$ cat config.mk
export PLATFORM = asap7
export DESIGN_NAME = sipo_rx_ctrl
export DESIGN_NICKNAME = d
export VERILOG_FILES = /design/src/rtl/sipo_pkg.sv /design/src/rtl/sipo_shift_en.sv /design/src/rtl/sipo_rx_ctrl.sv
export SDC_FILE = /design/constraint.sdc
export NUM_CORES = 1
export LEC_CHECK = 0
export BUFFER_PORTS_ARGS = -buffer_cell BUFx2_ASAP7_75t_R
export CORE_UTILIZATION = 45
export CORNER = WC
export DETAILED_ROUTE_END_ITERATION = 10
export HOLD_SLACK_MARGIN = 10.0
export PLACE_DENSITY = 0.7
export SLEW_MARGIN = 15
export SYNTH_ARGS = -nofsm -noshare
export SYNTH_HDL_FRONTEND = slang
export SYNTH_HIERARCHICAL = 1
export SYNTH_MINIMUM_KEEP_SIZE = 0
export SYNTH_SLANG_ARGS = --single-unit
$ cat constraint.sdc
# times in ps, capacitances in fF
create_clock -name clk -period 420 [get_ports clk]
set_clock_uncertainty 5 [all_clocks]
set_input_delay 21 -clock clk [delete_from_list [all_inputs] [get_ports clk]]
set_output_delay 21 -clock clk [all_outputs]
set_load 2 [all_outputs]
$ cat src/rtl/sipo_pkg.sv
// Shared definitions for the serial-in/parallel-out receive controller:
// FSM state encoding and the counter-width helper.
package sipo_pkg;

    localparam logic ST_IDLE  = 1'b0;
    localparam logic ST_SHIFT = 1'b1;

    typedef enum logic {
        StIdle  = ST_IDLE,
        StShift = ST_SHIFT
    } state_e;

    // Ceiling log2; returns at least 1 so a counter never collapses to zero bits.
    function automatic int unsigned clog2(input int unsigned value);
        int unsigned result;
        int unsigned span;
        result = 0;
        span   = 1;
        while (span < value) begin
            span   = span << 1;
            result = result + 1;
        end
        if (result == 0) begin
            result = 1;
        end
        return result;
    endfunction

endpackage

$ cat src/rtl/sipo_shift_en.sv
// WIDTH-bit shift register with enable and selectable shift direction.
// sr_next is the value the register takes at the coming edge.
module sipo_shift_en #(
    parameter int unsigned WIDTH     = 4,
    parameter bit          MSB_FIRST = 1'b1
) (
    input  logic             clk,
    input  logic             rst,
    input  logic             en,
    input  logic             si,
    output logic [WIDTH-1:0] sr,
    output logic [WIDTH-1:0] sr_next
);

    logic [WIDTH-1:0] sr_q;
    logic [WIDTH-1:0] sr_d;
    logic [WIDTH-1:0] sr_shift;

    always_comb begin
        sr_shift = sr_q;
        if (MSB_FIRST) begin
            sr_shift = {sr_q[WIDTH-2:0], si};
        end else begin
            sr_shift = {si, sr_q[WIDTH-1:1]};
        end
        sr_d = en ? sr_shift : sr_q;
    end

    always_ff @(posedge clk or negedge rst) begin
        if (!rst) begin
            sr_q <= '0;
        end else begin
            sr_q <= sr_d;
        end
    end

    assign sr      = sr_q;
    assign sr_next = sr_d;

endmodule

$ cat src/rtl/sipo_rx_ctrl.sv
// Framing controller for a serial-to-parallel receiver: bit counter, FSM,
// holding register with valid/ready handshake, sticky overrun. Define
// SIPO_PARITY_EN to append an even-parity bit to each frame.
module sipo_rx_ctrl
    import sipo_pkg::*;
#(
    parameter int unsigned WIDTH     = 4,
    parameter bit          MSB_FIRST = 1'b1
) (
    input  logic                          clk,
    input  logic                          rst,
    input  logic                          si,
    input  logic                          si_valid,
    input  logic                          start,
    output logic [WIDTH-1:0]              word_out,
    output logic                          word_valid,
    input  logic                          word_ready,
    output logic                          busy,
    output logic [clog2(WIDTH+1)-1:0]     bit_cnt,
    output logic                          overrun,
    input  logic                          ovr_clr,
    output logic                          parity_err
);

    localparam int unsigned CW = clog2(WIDTH + 1);
`ifdef SIPO_PARITY_EN
    localparam int unsigned FRAME = WIDTH + 1;
`else
    localparam int unsigned FRAME = WIDTH;
`endif
    localparam logic [CW-1:0] LAST_CNT = CW'(FRAME - 1);

    state_e           state_q, state_d;
    logic [CW-1:0]    bit_cnt_q, bit_cnt_d;
    logic [WIDTH-1:0] word_q, word_d;
    logic             valid_q, valid_d;
    logic             overrun_q, overrun_d;
    logic             perr_q, perr_d;

    logic             shift_en;
    logic             complete;
    logic [WIDTH-1:0] sr_word;
    logic [WIDTH-1:0] sr_next;
    logic             new_perr;

`ifdef SIPO_PARITY_EN
    localparam logic [CW-1:0] PAR_CNT = CW'(WIDTH);
    // The parity slot is not shifted; a start-qualified bit is always data.
    assign shift_en = si_valid && (start || (bit_cnt_q != PAR_CNT));
    assign new_perr = (^sr_word) ^ si;
`else
    assign shift_en = si_valid;
    assign new_perr = 1'b0;
`endif

    assign complete = si_valid && !start && (bit_cnt_q == LAST_CNT);

    sipo_shift_en #(
        .WIDTH     (WIDTH),
        .MSB_FIRST (MSB_FIRST)
    ) u_shift (
        .clk     (clk),
        .rst     (rst),
        .en      (shift_en),
        .si      (si),
        .sr      (sr_word),
        .sr_next (sr_next)
    );

    always_comb begin
        state_d   = state_q;
        bit_cnt_d = bit_cnt_q;
        if (start && si_valid) begin
            state_d   = StShift;
            bit_cnt_d = CW'(1);
        end else if (start) begin
            state_d   = StIdle;
            bit_cnt_d = '0;
        end else if (complete) begin
            state_d   = StIdle;
            bit_cnt_d = '0;
        end else if (si_valid) begin
            state_d   = StShift;
            bit_cnt_d = bit_cnt_q + CW'(1);
        end
    end

    // A completed word loads only if the holding slot is free or being emptied.
    always_comb begin
        word_d    = word_q;
        valid_d   = valid_q;
        perr_d    = perr_q;
        overrun_d = overrun_q;
        if (ovr_clr) begin
            overrun_d = 1'b0;
        end
        if (complete && (!valid_q || word_ready)) begin
            word_d  = sr_next;
            perr_d  = new_perr;
            valid_d = 1'b1;
        end else if (complete) begin
            overrun_d = 1'b1;
        end else if (valid_q && word_ready) begin
            valid_d = 1'b0;
        end
    end

    always_ff @(posedge clk or negedge rst) begin
        if (!rst) begin
            state_q   <= StIdle;
            bit_cnt_q <= '0;
            word_q    <= '0;
            valid_q   <= 1'b0;
            overrun_q <= 1'b0;
            perr_q    <= 1'b0;
        end else begin
            state_q   <= state_d;
            bit_cnt_q <= bit_cnt_d;
            word_q    <= word_d;
            valid_q   <= valid_d;
            overrun_q <= overrun_d;
            perr_q    <= perr_d;
        end
    end

    assign word_out   = word_q;
    assign word_valid = valid_q;
    assign busy       = (state_q == StShift);
    assign bit_cnt    = bit_cnt_q;
    assign overrun    = overrun_q;
    assign parity_err = perr_q;

endmodule

==> flow_metrics.env, run 1 <==
export IMPL_startpoint_type="flop"
export IMPL_die_width_um=6.631
export IMPL_wl_m4_um=21
export IMPL_rsz0062_at_grt="false"
export IMPL_antenna_left=0
export IMPL_portBuffers=16
export IMPL_cts_tree="built"
export IMPL_wl_per_cell_um=1.109
export IMPL_endpoint="word_out[2]"
export IMPL_power_leakage_nw=115.7
export IMPL_layout_drive_gt1_share_pct=44.34
export IMPL_ioPinCount=18
export IMPL_grt_max_degree=15
export IMPL_cp_arrival_ps=369
export IMPL_path_clk_slew_ps=39
export IMPL_worstMarginPinSlew_ps=91.15
export IMPL_rr_worst_depth=3
export IMPL_grt_pass1_wl_um=268
export IMPL_end_kind="flop"
export IMPL_row_count=16
export IMPL_numCtsBuffers=3
export IMPL_critPathRequiredTime_ps=448
export IMPL_drtPass1Iterations=2
export IMPL_regArea_um2=5.307
export IMPL_path_max_fanout=8
export IMPL_syn_area_um2=9.652
export IMPL_drc=0
export IMPL_final_hold_violation_count=0
export IMPL_drt_wl_total_um=153
export IMPL_first_global_vias=641
export IMPL_maxCapViolations=0
export IMPL_r2r_end="word_out[2]"
export IMPL_finalSetupViolCount=0
export IMPL_die_area_um2=43.97
export IMPL_via_per_inst=4.507
export IMPL_cts_setup_buffers=0
export IMPL_crit_type="flop to flop"
export IMPL_ys_ff_latch=14
export IMPL_period_needed_ps=340.8
export IMPL_drt_iter0_drc=7
export IMPL_dr_total_vias=622
export IMPL_n_fill_cell=108
export IMPL_fp_dieH_um=6.631
export IMPL_diodes=0
export IMPL_status="complete, no violations"
export IMPL_period_share_pct=81.15
export IMPL_hp_class="input pin to flop"
export IMPL_synth_area_leaders="DFFASRHQNx1 (55%), OA21x2 (8.5%), INVx1 (5.9%)"
export IMPL_clk_latency_ps=61
export IMPL_synthDominantCellAreaShare_pct=54.98
export IMPL_gp_congestion=0.5079
export IMPL_grt_usage_pct=5.033
export IMPL_final_max_slew_viol_count=0
export IMPL_htreeDepth=1
export IMPL_fmax_ghz=2.934
export IMPL_synth_avg_cell_area_um2=0.1419
export IMPL_hold_ws_ps=14.42
export IMPL_tns_ps=0
export IMPL_syn_to_final_growth_pct=34.29
export IMPL_multi_input_area_um2=2.916
export IMPL_peakVddDrop_v=0.003158
export IMPL_relSlewSlack_pct=71.51
export IMPL_cts_root_buf="BUFx2"
export IMPL_nNetsFinal=114
export IMPL_synth_top_area_cell="DFFASRHQNx1"
export IMPL_crit_start="bit_cnt[1]"
export IMPL_yosys_warnings=33
export IMPL_ys_seq_area_share_pct=54.98
export IMPL_r2r_setup_slack_ps=79
export IMPL_overflow=0
export IMPL_routed_wl_m3_um=71
export IMPL_hpwl_um=121.6
export IMPL_finalPower_w=0.00008752
export IMPL_cts_sinks=14
export IMPL_clockBufferDepth=2
export IMPL_initial_utilization_pct=48.68
export IMPL_core_area_um2=19.83
export IMPL_wl_m2_um=51
export IMPL_synthesis_instances=68
export IMPL_regToRegStartpoint="bit_cnt[1]"
export IMPL_synth_cell_types=17
export IMPL_power_density_nw_per_um2=6752
## power by group
group           total, W  leakage (nW)  switching (W)  internal, W
logic          0.0000280          75.8      0.0000138    0.0000141
registers      0.0000381          33.8     0.00000276    0.0000353
clock network  0.0000214          6.13     0.00000947    0.0000119
total          0.0000875           116      0.0000260    0.0000614
## layout by cell type, fill, tap and decap left out
| cell type | n |
|---|---|
| AND2x2 | 1 |
| AO21x1 | 1 |
| BUFx2 | 29 |
| BUFx8 | 1 |
| DFFASRHQNx1 | 14 |
| INVx1 | 13 |
| INVx2 | 5 |
| NAND2x1 | 6 |
| NOR2x1 | 4 |
| OA211x2 | 1 |
| OA21x2 | 8 |
| OAI22x1 | 1 |
| OR3x1 | 4 |
| OR5x1 | 1 |
| TIEHIx1 | 14 |
| TIELOx1 | 1 |
| XNOR2x2 | 2 |
## logic make-up (layout without fill, tap and decap cells)
group	Yosys count	after routing	share of synthesized area [%]
buffers and inverters	22	48	13.44
AND/OR/NAND/NOR	16	16	14.80
flip-flops	14	14	54.98
AO/OA/AOI/OAI	11	11	12.08
other	3	15	1.360
XOR/XNOR	2	2	3.323
## cell usage after synthesis
| cell type | count |
|---|---|
| DFFASRHQNx1 | 14 |
| INVx1 | 13 |
| OA21x2 | 8 |
| NAND2x1 | 6 |
| INVx2 | 5 |
| NOR2x1 | 4 |
| OR3x1 | 4 |
| BUFx2 | 2 |
| BUFx6f | 2 |
| TIEHIx1 | 2 |
| XNOR2x2 | 2 |
| AND2x2 | 1 |
| AO21x1 | 1 |
| OA211x2 | 1 |
| OAI22x1 | 1 |
| OR5x1 | 1 |
| TIELOx1 | 1 |
## final cells by class
type | count | share of cell area (%)
clock buffers | 4 | 3.037
multi-input cells | 29 | 22.50
tie cells | 15 | 5.062
flip-flops and latches | 14 | 40.94
well taps | 32 | 7.199
repair buffers | 26 | 14.62
inverters | 18 | 6.637
## registers in the layout, summed over array words and instances, names as in the netlist
| signal | cells |
|---|---|
| overrun | 1 |
| bit_cnt | 3 |
| u_shift/sr | 4 |
| word_valid | 1 |
| word_out | 4 |
| busy | 1 |
## worst max-delay path, stage by stage (launching register included)
cell and delay (ps):
DFFASRHQNx1 115, OR5x1 110, NOR2x1 42, OA21x2 40
## metrics by stage
step / setup WS, ps / util [%] / cell area, µm² / std cells
2_1_floorplan: 107.1 / - / 10.18 / 80
3_3_place_gp: 91.92 / 59.71 / 11.84 / 124
3_5_place_dp: 85.79 / 59.71 / 11.84 / 124
4_1_cts: 80.28 / 65.00 / 12.89 / 137
5_1_grt: 68.36 / 65.37 / 12.96 / 138
6_report: 79.17 / 65.37 / 12.96 / 138
## worst min path at each step
stage          cells past startpoint             to       start
2_1_floorplan                      0     bit_cnt[0]         rst
3_3_place_gp                       2        overrun     ovr_clr
3_5_place_dp                       1  u_shift/sr[3]         rst
4_1_cts                            3  u_shift/sr[0]    si_valid
5_1_grt                            4     bit_cnt[1]       start
6_report                           4     word_valid  word_ready
## metal layers
layer / up-vias / global-route usage (%) / part of all wire (%)
M5: 0 / 2.811 / 6.5
M1: 259 / - / -
M3: 36 / 9.955 / 46
M6: 0 / 0 / 0
M2: 314 / 9.221 / 33
M7: - / 0 / 0
M4: 13 / 2.941 / 14
## timing repair
action,CTS,global route
hold endpoints to repair,18,3
hold buffers,9,1
resized for setup,0,0
setup endpoints to repair,0,0
Power figures use the tool's default switching activity.
==> run 2, diff against run 1 <==
PLACE_DENSITY = 0.72   (was 0.7)
clock period = 300 ps   (was 420 ps; I/O delays follow)
==> flow_metrics.env, run 2 (synthesized netlist as in run 1, its figures left out) <==
export IMPL_status="complete, but fails checks"
export IMPL_violations="negative setup slack"
export IMPL_r2r_setup_slack_ps=-7
export IMPL_grt_max_degree=15
export IMPL_power_leakage_nw=124.6
export IMPL_wl_m4_um=16
export IMPL_grt_pass1_wl_um=294
export IMPL_overflow=0
export IMPL_regToRegStartpoint="bit_cnt[1]"
export IMPL_path_max_fanout=6
export IMPL_dr_total_vias=663
export IMPL_wl_m2_um=55
export IMPL_peakVddDrop_v=0.003752
export IMPL_cp_arrival_ps=330
export IMPL_place_ws_ps=-4.387
export IMPL_clockBufferDepth=2
export IMPL_layout_drive_gt1_share_pct=48.21
export IMPL_path_clk_slew_ps=35
export IMPL_die_width_um=6.631
export IMPL_worstMarginPinSlew_ps=92.90
export IMPL_wl_per_cell_um=1.139
export IMPL_drt_wl_total_um=164
export IMPL_r2r_end="overrun"
export IMPL_final_hold_violation_count=0
export IMPL_finalSetupViolCount=6
export IMPL_setup_ws_ps=-7.002
export IMPL_critPathRequiredTime_ps=323
export IMPL_via_per_inst=4.604
export IMPL_rr_worst_depth=3
export IMPL_fmax_ghz=3.257
export IMPL_dp_cells=129
export IMPL_core_area_um2=19.83
export IMPL_endpoint="overrun"
export IMPL_final_common_cell="BUFx2"
export IMPL_period_needed_ps=307.0
export IMPL_clk_latency_ps=60
export IMPL_final_max_slew_viol_count=0
export IMPL_ioPinCount=18
export IMPL_numCtsBuffers=3
export IMPL_htreeDepth=1
export IMPL_startpoint_type="flop"
export IMPL_drt_iter0_drc=5
export IMPL_die_area_um2=43.97
export IMPL_maxCapViolations=0
export IMPL_n_fill_cell=129
export IMPL_crit_start="bit_cnt[1]"
export IMPL_cts_tree="built"
export IMPL_row_count=16
export IMPL_cts_root_buf="BUFx2"
export IMPL_period_share_pct=102.3
export IMPL_gp_congestion=0.4961
export IMPL_diodes=0
export IMPL_cts_sinks=14
export IMPL_syn_to_final_growth_pct=39.12
export IMPL_first_global_vias=727
export IMPL_instances_no_fill=144
export IMPL_hpwl_um=130.3
export IMPL_antenna_left=0
export IMPL_power_density_nw_per_um2=8526
export IMPL_rsz0062_at_grt="true"
export IMPL_initial_utilization_pct=48.68
export IMPL_fp_dieH_um=6.631
export IMPL_hp_class="input pin to flop"
export IMPL_nNetsFinal=121
export IMPL_grt_usage_pct=5.565
export IMPL_most_common_layout_cells="BUFx2 (35), DFFASRHQNx1 (14), TIEHIx1 (14)"
export IMPL_crit_type="flop to flop"
export IMPL_drtPass1Iterations=2
export IMPL_drc=0
export IMPL_portBuffers=16
export IMPL_routed_wl_m3_um=80
export IMPL_relSlewSlack_pct=70.97
export IMPL_end_kind="flop"
run 2: report_power, final:
group	internal (W)	switching [W]
logic	0.0000214	0.0000199
registers	0.0000495	0.00000352
clock network	0.00000803	0.0000120
total	0.0000789	0.0000354
run 2: stage by stage:
| stage | hold slack (ps) | util, % | power, W | TNS (ps) | area [µm²] |
|---|---|---|---|---|---|
| floorplan | -18.25 | - | 0.00008022 | -36.96 | 10.24 |
| global placement | 24.34 | 62.21 | 0.00009350 | 0 | 12.33 |
| detailed placement | 25.12 | 62.21 | 0.00009395 | -13.20 | 12.33 |
| CTS | 15.80 | 67.72 | 0.0001159 | -37.21 | 13.43 |
| global route | 14.11 | 67.72 | 0.0001201 | -95.66 | 13.43 |
| finish | 18.23 | 67.72 | 0.0001145 | -31.42 | 13.43 |
run 2: worst max-delay path, stage by stage, from the launching register on:
cell	delay (ps)
DFFASRHQNx1	96
OR5x1	110
BUFx6f	45
OAI22x1	20
run 2: repair_timing:
action / 4_1_cts / 5_1_grt
gates resized for setup: 0 / 0
endpoints found under the setup margin: 6 / 7
setup buffers: 1 / 0
hold endpoints to repair: 18 / 0
pin swaps: 1 / 0
hold buffers: 11 / 0
run 2: worst min path at each step:
stage / startpoint / endpoint / cells after the start
finish: word_ready / word_valid / 4
detailed placement: ovr_clr / overrun / 2
global route: si_valid / bit_cnt[0] / 4
CTS: word_ready / word_valid / 4
global placement: ovr_clr / overrun / 2
floorplan: rst / bit_cnt[0] / 0
run 2: layout make-up:
cell class	instances	area [µm²]	share of cell area, %
sequential	14	5.307	39.52
multi-input combinational	29	2.974	22.15
timing repair buffer	33	2.479	18.46
tap	32	0.9331	6.949
inverter	18	0.8602	6.406
tie	15	0.6561	4.886
clock buffer	3	0.2187	1.629
run 2: layer usage:
metal | track usage [%] | share of wire, % | vias up
M1 | - | - | 272
M2 | 10.04 | 34 | 347
M3 | 11.30 | 49 | 33
M4 | 2.549 | 9.8 | 11
M5 | 3.614 | 7.3 | 0
M6 | 0 | 0 | 0
M7 | 0 | 0 | -
